<file path="src/rtl/core_pkg.sv">
// Shared core definitions: word width, boot address and the fetch record
// carried from the instruction SRAM to the execute stage.
package core_pkg;
  localparam int              XLEN     = 32;
  localparam logic [XLEN-1:0] RESET_PC = 32'h0000_0000;
  localparam logic [XLEN-1:0] NOP      = 32'h0000_0013;

  typedef struct packed {
    logic [31:0] pc;
    logic [31:0] ins;
  } fetch_t;
endpackage

</file>
<file path="src/rtl/ifu_fifo.sv">
// Small synchronous FIFO of fetch records. A flush empties it in one edge
// and overrides a push in the same cycle.
module ifu_fifo
  import core_pkg::*;
#(
  parameter  int DEPTH = 2,
  localparam int PW    = (DEPTH > 1) ? $clog2(DEPTH) : 1,
  localparam int CW    = $clog2(DEPTH + 1)
) (
  input  logic          clk,
  input  logic          rst,
  input  logic          push,
  input  logic          pop,
  input  logic          flush,
  input  fetch_t        data,
  output fetch_t        head,
  output logic [CW-1:0] count
);

  fetch_t          mem [DEPTH];
  logic   [PW-1:0] wr_ptr;
  logic   [PW-1:0] rd_ptr;

  function automatic logic [PW-1:0] bump(input logic [PW-1:0] p);
    return (p == PW'(DEPTH - 1)) ? '0 : p + 1'b1;
  endfunction

  always_ff @(posedge clk) begin
    if (rst || flush) begin
      wr_ptr <= '0;
      rd_ptr <= '0;
      count  <= '0;
    end else begin
      if (push) wr_ptr <= bump(wr_ptr);
      if (pop)  rd_ptr <= bump(rd_ptr);
      count <= count + CW'(push) - CW'(pop);
    end
  end

  // Storage carries no reset; an empty FIFO presents zeros instead.
  always_ff @(posedge clk) begin
    if (push && !flush) mem[wr_ptr] <= data;
  end

  always_ff @(posedge clk) begin
    if (!rst && push && !flush) assert (count < CW'(DEPTH));
  end

  assign head = (count != '0) ? mem[rd_ptr] : '0;

endmodule

</file>
<file path="src/rtl/ifu_prefetch.sv">
// Instruction-fetch front end: owns the PC, drives the one-cycle-latency
// instruction SRAM and buffers responses for the execute stage.
module ifu_prefetch
  import core_pkg::*;
#(
  parameter logic [31:0] RESET_PC = core_pkg::RESET_PC,
  parameter int          DEPTH    = 2
) (
  input  logic        clk,
  input  logic        rst,
  output logic [15:0] ins_a,
  output logic        ins_e,
  input  logic [31:0] ins,
  output logic        ifu_vld,
  output logic [31:0] ifu_pc,
  output logic [31:0] ifu_ins,
  input  logic        ifu_rdy,
  input  logic        branch,
  input  logic [31:0] branch_pc
);

  localparam int CW = $clog2(DEPTH + 1);

  logic [31:0]   pc;
  logic [31:0]   fl_pc;
  logic          fl_vld;
  logic [31:0]   iss_pc;
  logic          deq;
  logic [CW-1:0] count;
  logic [CW:0]   occ;
  fetch_t        resp;
  fetch_t        head;
  logic          unused_bpc;

  assign deq    = ifu_vld & ifu_rdy & ~branch;
  assign iss_pc = branch ? {branch_pc[31:2], 2'b00} : pc;
  assign ins_a  = iss_pc[15:0];

  // Slots that will be occupied after this edge, counting the response
  // still on its way back from the SRAM.
  assign occ   = {1'b0, count} - (CW + 1)'(deq) + (CW + 1)'(fl_vld);
  assign ins_e = ~rst & (branch | (occ < (CW + 1)'(DEPTH)));

  always_ff @(posedge clk) begin
    if (rst) begin
      pc     <= RESET_PC;
      fl_vld <= 1'b0;
    end else begin
      fl_vld <= ins_e;
      if (ins_e) pc <= iss_pc + 32'd4;
    end
  end

  always_ff @(posedge clk) begin
    if (ins_e) fl_pc <= iss_pc;
  end

  assign resp = '{pc: fl_pc, ins: ins};

  ifu_fifo #(.DEPTH(DEPTH)) u_fifo (
    .clk   (clk),
    .rst   (rst),
    .push  (fl_vld),
    .pop   (deq),
    .flush (branch),
    .data  (resp),
    .head  (head),
    .count (count)
  );

  assign ifu_vld    = (count != '0);
  assign ifu_pc     = head.pc;
  assign ifu_ins    = head.ins;
  assign unused_bpc = ^branch_pc[1:0];

endmodule

</file>
<file path="config.mk">
export PLATFORM = ihp-sg13g2
export DESIGN_NAME = ifu_prefetch
export DESIGN_NICKNAME = d
export VERILOG_FILES = /design/src/rtl/core_pkg.sv /design/src/rtl/ifu_fifo.sv /design/src/rtl/ifu_prefetch.sv
export SDC_FILE = /design/constraint.sdc
export NUM_CORES = 1
export LEC_CHECK = 0
export ABC_AREA = 1
export BUFFER_PORTS_ARGS = -buffer_cell sg13g2_buf_2
export CAP_MARGIN = 0
export CORE_AREA = 24 24 193 196
export CTS_CLUSTER_DIAMETER = 40
export DETAILED_ROUTE_END_ITERATION = 10
export DIE_AREA = 0 0 217 220
export PLACE_DENSITY = 0.91
export SYNTH_ARGS = -nofsm -noshare
export SYNTH_HDL_FRONTEND = slang
export SYNTH_SLANG_ARGS = --single-unit
</file>
<file path="constraint.sdc">
create_clock -name clk -period 4.1 [get_ports clk]
set_input_delay 0.615 -clock clk [delete_from_list [all_inputs] [get_ports clk]]
set_output_delay 0.615 -clock clk [all_outputs]
set_load 0.03 [all_outputs]
</file>
# Yosys cells after proc, flatten, opt, wreduce, memory -nomap -nowiden
# Memory sizes are Yosys's and may differ from the RTL's. A register that Yosys moved wholly into a read port is not among the register bits.
# Cells that the tools add are included.
[op_classes]
add_sub_neg = 7
n_lt_le_gt_ge = 1
mux = 8
n_bitwise = 6
n_reduce_logical = 4
[ops]
columns = ["op", "count"]
rows = [
  ["64-bit two-way mux", 1],
  ["32-bit by 3-bit adder with 32-bit output (second input constant)", 1],
  ["32-bit two-way mux", 1],
  ["1-bit two-way mux", 6],
  ["3-bit by 1-bit adder with 3-bit output", 1],
  ["1-bit AND", 3],
  ["3-bit by 2-bit < comparator with 1-bit output (second input constant)", 1],
  ["2-bit by 1-bit subtractor with 3-bit output", 1],
  ["1-bit adder (second input constant)", 2],
  ["2-bit by 1-bit adder with 2-bit output", 1],
  ["1-bit NOT", 2],
  ["2-bit nonzero test", 1],
  ["2-bit by 1-bit subtractor with 2-bit output", 1],
  ["1-bit logical AND", 1],
  ["1-bit zero test", 1],
  ["1-bit logical OR", 1],
  ["1-bit OR", 1],
]
[word_totals]
regBits = 69
ramBits = 128
input_bits = 68
output_inout_bits = 82
word_cells = 33
n_memories = 1
[mem_list]
columns = ["memory", "depth", "word_bits", "rd", "rd_ports_with_merged_regs", "wr", "line", "source"]
rows = [
  ["u_fifo.mem", 2, 64, 1, 1, 1, "ifu_fifo.sv:20", "fetch_t mem [DEPTH];"],
]

# Longest topological paths before layout
[depth]
ltp_word = 8
mapped_depth = 19

# Cells and area by module
# Synthesis repeated with hierarchy kept, for this count alone.
[hier_totals]
cells_unflattened = 1136
hier_area_um2 = 18376.2
[modules_own_cells]
columns = ["mod", "n_inst", "cells_each", "area_per_inst_um2", "seq_area_each_um2"]
rows = [
  ["ifu_fifo", 1, 724, 12151.0, 6515.5],
  ["ifu_prefetch", 1, 412, 6225.2, 3184.3],
]

# Worst setup path before layout
# No wires, ideal clock.
[synth_timing]
path_kind = "input to register"
startpoint = "input port branch"
endpoint = "register pc[30]"
setup_ps = 120
arrival_ps = 2540
t_required_ps = 3980
setup_slack_ps = 1440
path_stages = 17
n_path_buf = 2
cell_sequence = "buf_16 nor2_1 nor2b_2 nor3_2 nand4_1 nor3_2 nand4_1 nor3_2 nand4_1 buf_4 nor3_2 nand4_1 nor3_2 nand4_1 nand2_1 nand2_2 a21oi_2"
[synth_between]
elab_chain_cells = 7
[synth_lines]
columns = ["item", "line", "source"]
rows = [
  ["start: declaration", "ifu_prefetch.sv:18", "input logic branch,"],
  ["1-bit NOT", "ifu_prefetch.sv:35", "assign deq = ifu_vld & ifu_rdy & ~branch;"],
  ["1-bit AND", "ifu_prefetch.sv:35", ""],
  ["2-bit by 1-bit subtractor with 3-bit output", "ifu_prefetch.sv:41", "assign occ = {1'b0, count} - (CW + 1)'(deq) + (CW + 1)'(fl_vld);"],
  ["3-bit by 1-bit adder with 3-bit output", "ifu_prefetch.sv:41", ""],
  ["3-bit by 2-bit < comparator with 1-bit output", "ifu_prefetch.sv:42", "assign ins_e = ~rst & (branch | (occ < (CW + 1)'(DEPTH)));"],
  ["1-bit OR", "ifu_prefetch.sv:42", ""],
  ["1-bit AND", "ifu_prefetch.sv:42", ""],
  ["end signal: assignment", "ifu_prefetch.sv:50", "if (ins_e) pc <= iss_pc + 32'd4;"],
  ["end: declaration", "ifu_prefetch.sv:24", "logic [31:0] pc;"],
]
# Several ways; a longest one is shown, not always the timed one.
# A chain may end at the register's enable or synchronous reset.

# Final worst setup path
[layout_timing]
startpoint = "input port branch"
endpoint = "register pc[29]"
# Same word-level chain as after synthesis.

==> key figures <==
STA
  – RSZ-0062 raised after global routing: false
  – TNS Setup: 0 ns
  – Post-route minimum period: 3.24 ns
  – Final period utilization: slightly below 80%
  – Worst Tran Pin Value: roughly 0.33 ns
  – FMAX: ~310 MHz
  – Final setup vio count: 0
  – Slew headroom: 86.9%
  – Final Slew Violations: 0
  – Setup Skew: ~0.0081 ns
  – Max-fanout violation count: 1
  – Hold_ws: 0.285 ns
  – Final hold vios: 0

Setup path
  – Arr. time, crit path: roughly 3.5 ns
  – Crit-path slowest cell: nand4_1
  – Critical path endpoint category: register
  – CP Cell Sequence: buf_2, buf_1, buf_1, nand2_1, nor2b_2, nor3_2, nand4_1, nor3_2, nand4_1, nor3_2, nand4_1, nor3_2, nand4_1, nor3_2, nand4_1, nand2_1, nand2_1, a21oi_2
  – Crit Path Max Fanout: 7
  – Worst EP required: around 4.3 ns
  – Crit path launch type: input port
  – Crit path largest cell delay: 0.29 ns
  – Worst Path Class, Setup: input port to register

Drt
  – Routed vias: roughly 8300
  – DR iter-0 viols: 419
  – Remaining antenna violation count: 0
  – Post-Route WL: 34000 um
  – TritonRoute pass-1 iters: 4
  – DR DRC count: 0
  – Vias per cell: 5.32
  – Wire length per cell: roughly 22 um

Global route
  – Global route total overflow: 0
  – Initial antenna violation count: 0
  – Number of global-route vias before repair: 8402
  – First-pass GRT wire length: between 50000 and 60000 um
  – Largest net degree at the start of global routing: 17
  – Overall routing resource usage: 9.38%

Die
  – Io pins: 150
  – Die area: 47700 sq um
  – Core box area: approximately 28000 sq um
  – Chip width: between 200 and 250 um
  – Starting Density: 61.8%
  – N_taps: 0
  – Die height: 220 um
  – FP Rows: 44

Finish
  – Final #Nets: around 1600
  – Most common cell after layout, fill and taps aside: o21ai_1
  – # diodes: 0
  – Post-layout util: 76.9%
  – Layout cell share with drive strength beyond 1: 14.1%
  – Most frequent cells in the layout: o21ai_1, dfrbpq_1, tiehi, nand2_1, inv_1
  – Synth-to-Final Area Change: 24.5%

Clock network
  – Hold Buf Count CTS: 0
  – Num CTS Buffers: 49
  – H-tree depth: 5
  – CTS tree: built
  – Max clock buf depth: 3
  – Clock Pin Slew Worst Setup and Hold Paths: about 0.03 ns
  – Worst skew pair latency: around 0.37 ns
  – Post-CTS setup repair buffer count: 0
  – Resized cells post-CTS: 0
  – Root buf cell: buf_8
  – CTS Sinks: just under 200

Yosys
  – Most area-consuming cells after synthesis: dfrbpq_1, o21ai_1, nand2_1
  – Cell Area, Synth: roughly 17000 sq um
  – Yosys top cell by area: dfrbpq_1
  – Synthesized flop and latch total: 198
  – Top-area cell type share of the netlist area: 55.9%
  – Synth cell types: 28
  – Post-synthesis sequential area ratio: 55.9%
  – Yosys Warn Count: 1
  – Avg Cell Area, Syn: around 15 sq um
  – Cells after Synth: between 1000 and 1500

Job
  – Max-cap viol count: 0

Placement
  – Routability cong.: 0.568
  – Final HPWL DP: around 26000 um
  – I/O Buffers: around 150

Pwr
  – Pwr dens: ~250 nW/um^2
  – Lkg Pwr: roughly 0.56 uW
  – Worst VDD drop: 5.61 mV
  – PnR Total Power: roughly 5400 uW

Outcome
  – Outcome: finished, violations left
  – Failing checks: max-fanout violations

Worst hold path
  – Hold Crit Class: register to register
## metrics by stage
step	instances	setup WS, ns	cell area, sq um
after floorplan	1344	1.44	18800
after CTS	1557	0.932	21600
after detailed placement	1502	0.589	20100
after global placement	1502	0.704	20100
after global routing	1557	0.583	21600
final	1557	0.855	21600
## report_power, final
group | internal, uW | switching [uW]
logic | 172 | 325
registers | 3020 | 112
clock network | 1160 | 574
## critical path: cells and delay by family
| family | cells | cell delay (ns) |
|---|---|---|
| and+or+nand+nor | 14 | 2.35 |
| buffers and inverters | 3 | 0.45 |
| AOI/OAI and AO/OA | 1 | 0.07 |
## layer usage
| layer | routed length (um) | share of wire (%) | global-route usage [%] |
|---|---|---|---|
| Metal3 | 14900 | 44 | 14.8 |
| Metal2 | 18200 | 53 | 23.7 |
| Metal5 | 4 | 0.012 | 0 |
| Metal4 | 951 | 2.8 | 0.0834 |
## layout make-up
| cell class | instances | area, sq um |
|---|---|---|
| multi-input combinational | 673 | 5860 |
| clock buffer | 49 | 1500 |
| inverter | 188 | 1040 |
| timing repair buffer | 245 | 2040 |
| sequential | 198 | 9700 |
| clock inverter | 6 | 32.7 |
| tie | 198 | 1440 |
| fill | 1170 | 6480 |
## cells in the mapped netlist, drive strengths merged
| library cell | instances |
|---|---|
| nand3 | 9 |
| buf | 87 |
| or2 | 1 |
| inv | 188 |
| nand2 | 201 |
| a21oi | 101 |
| nand4 | 7 |
| xnor2 | 11 |
| dfrbpq | 198 |
| nor2b | 5 |
| mux2 | 2 |
| o21ai | 261 |
| nor2 | 39 |
| tiehi | 1 |
| nand2b | 25 |
| and2 | 2 |
| and3 | 1 |
| nor3 | 8 |
## sequential cells by signal, summed over array words and instances (netlist names), named ones only
signal,count
u_fifo.mem,128
fl_pc,32
pc,32
u_fifo.count,2
fl_vld,1
u_fifo.rd_ptr,1
u_fifo.wr_ptr,1
## cell families (layout without fill, tap and decap cells)
kind of cell,after synthesis,count (layout),share of synthesized area (%)
AO/OA/AOI/OAI,362,362,19.0
AND/OR/NAND/NOR,298,298,13.6
buffers and inverters,275,488,10.4
flip-flops,198,198,55.9
XOR/XNOR,11,11,0.919
multiplexers,2,2,0.219
other,1,198,0.0418
## worst paths after layout
check | startpoint | to | slack, ns | cells after the start
setup / recovery | branch | pc[29] | 0.86 | 18
hold / removal | pc[1] | pc[1] | 0.29 | 2
setup reg to reg | pc[3] | pc[29] | 1.33 | 16
hold reg to reg | pc[1] | pc[1] | 0.29 | 2
Note: power is estimated with default switching activity, not from simulation.
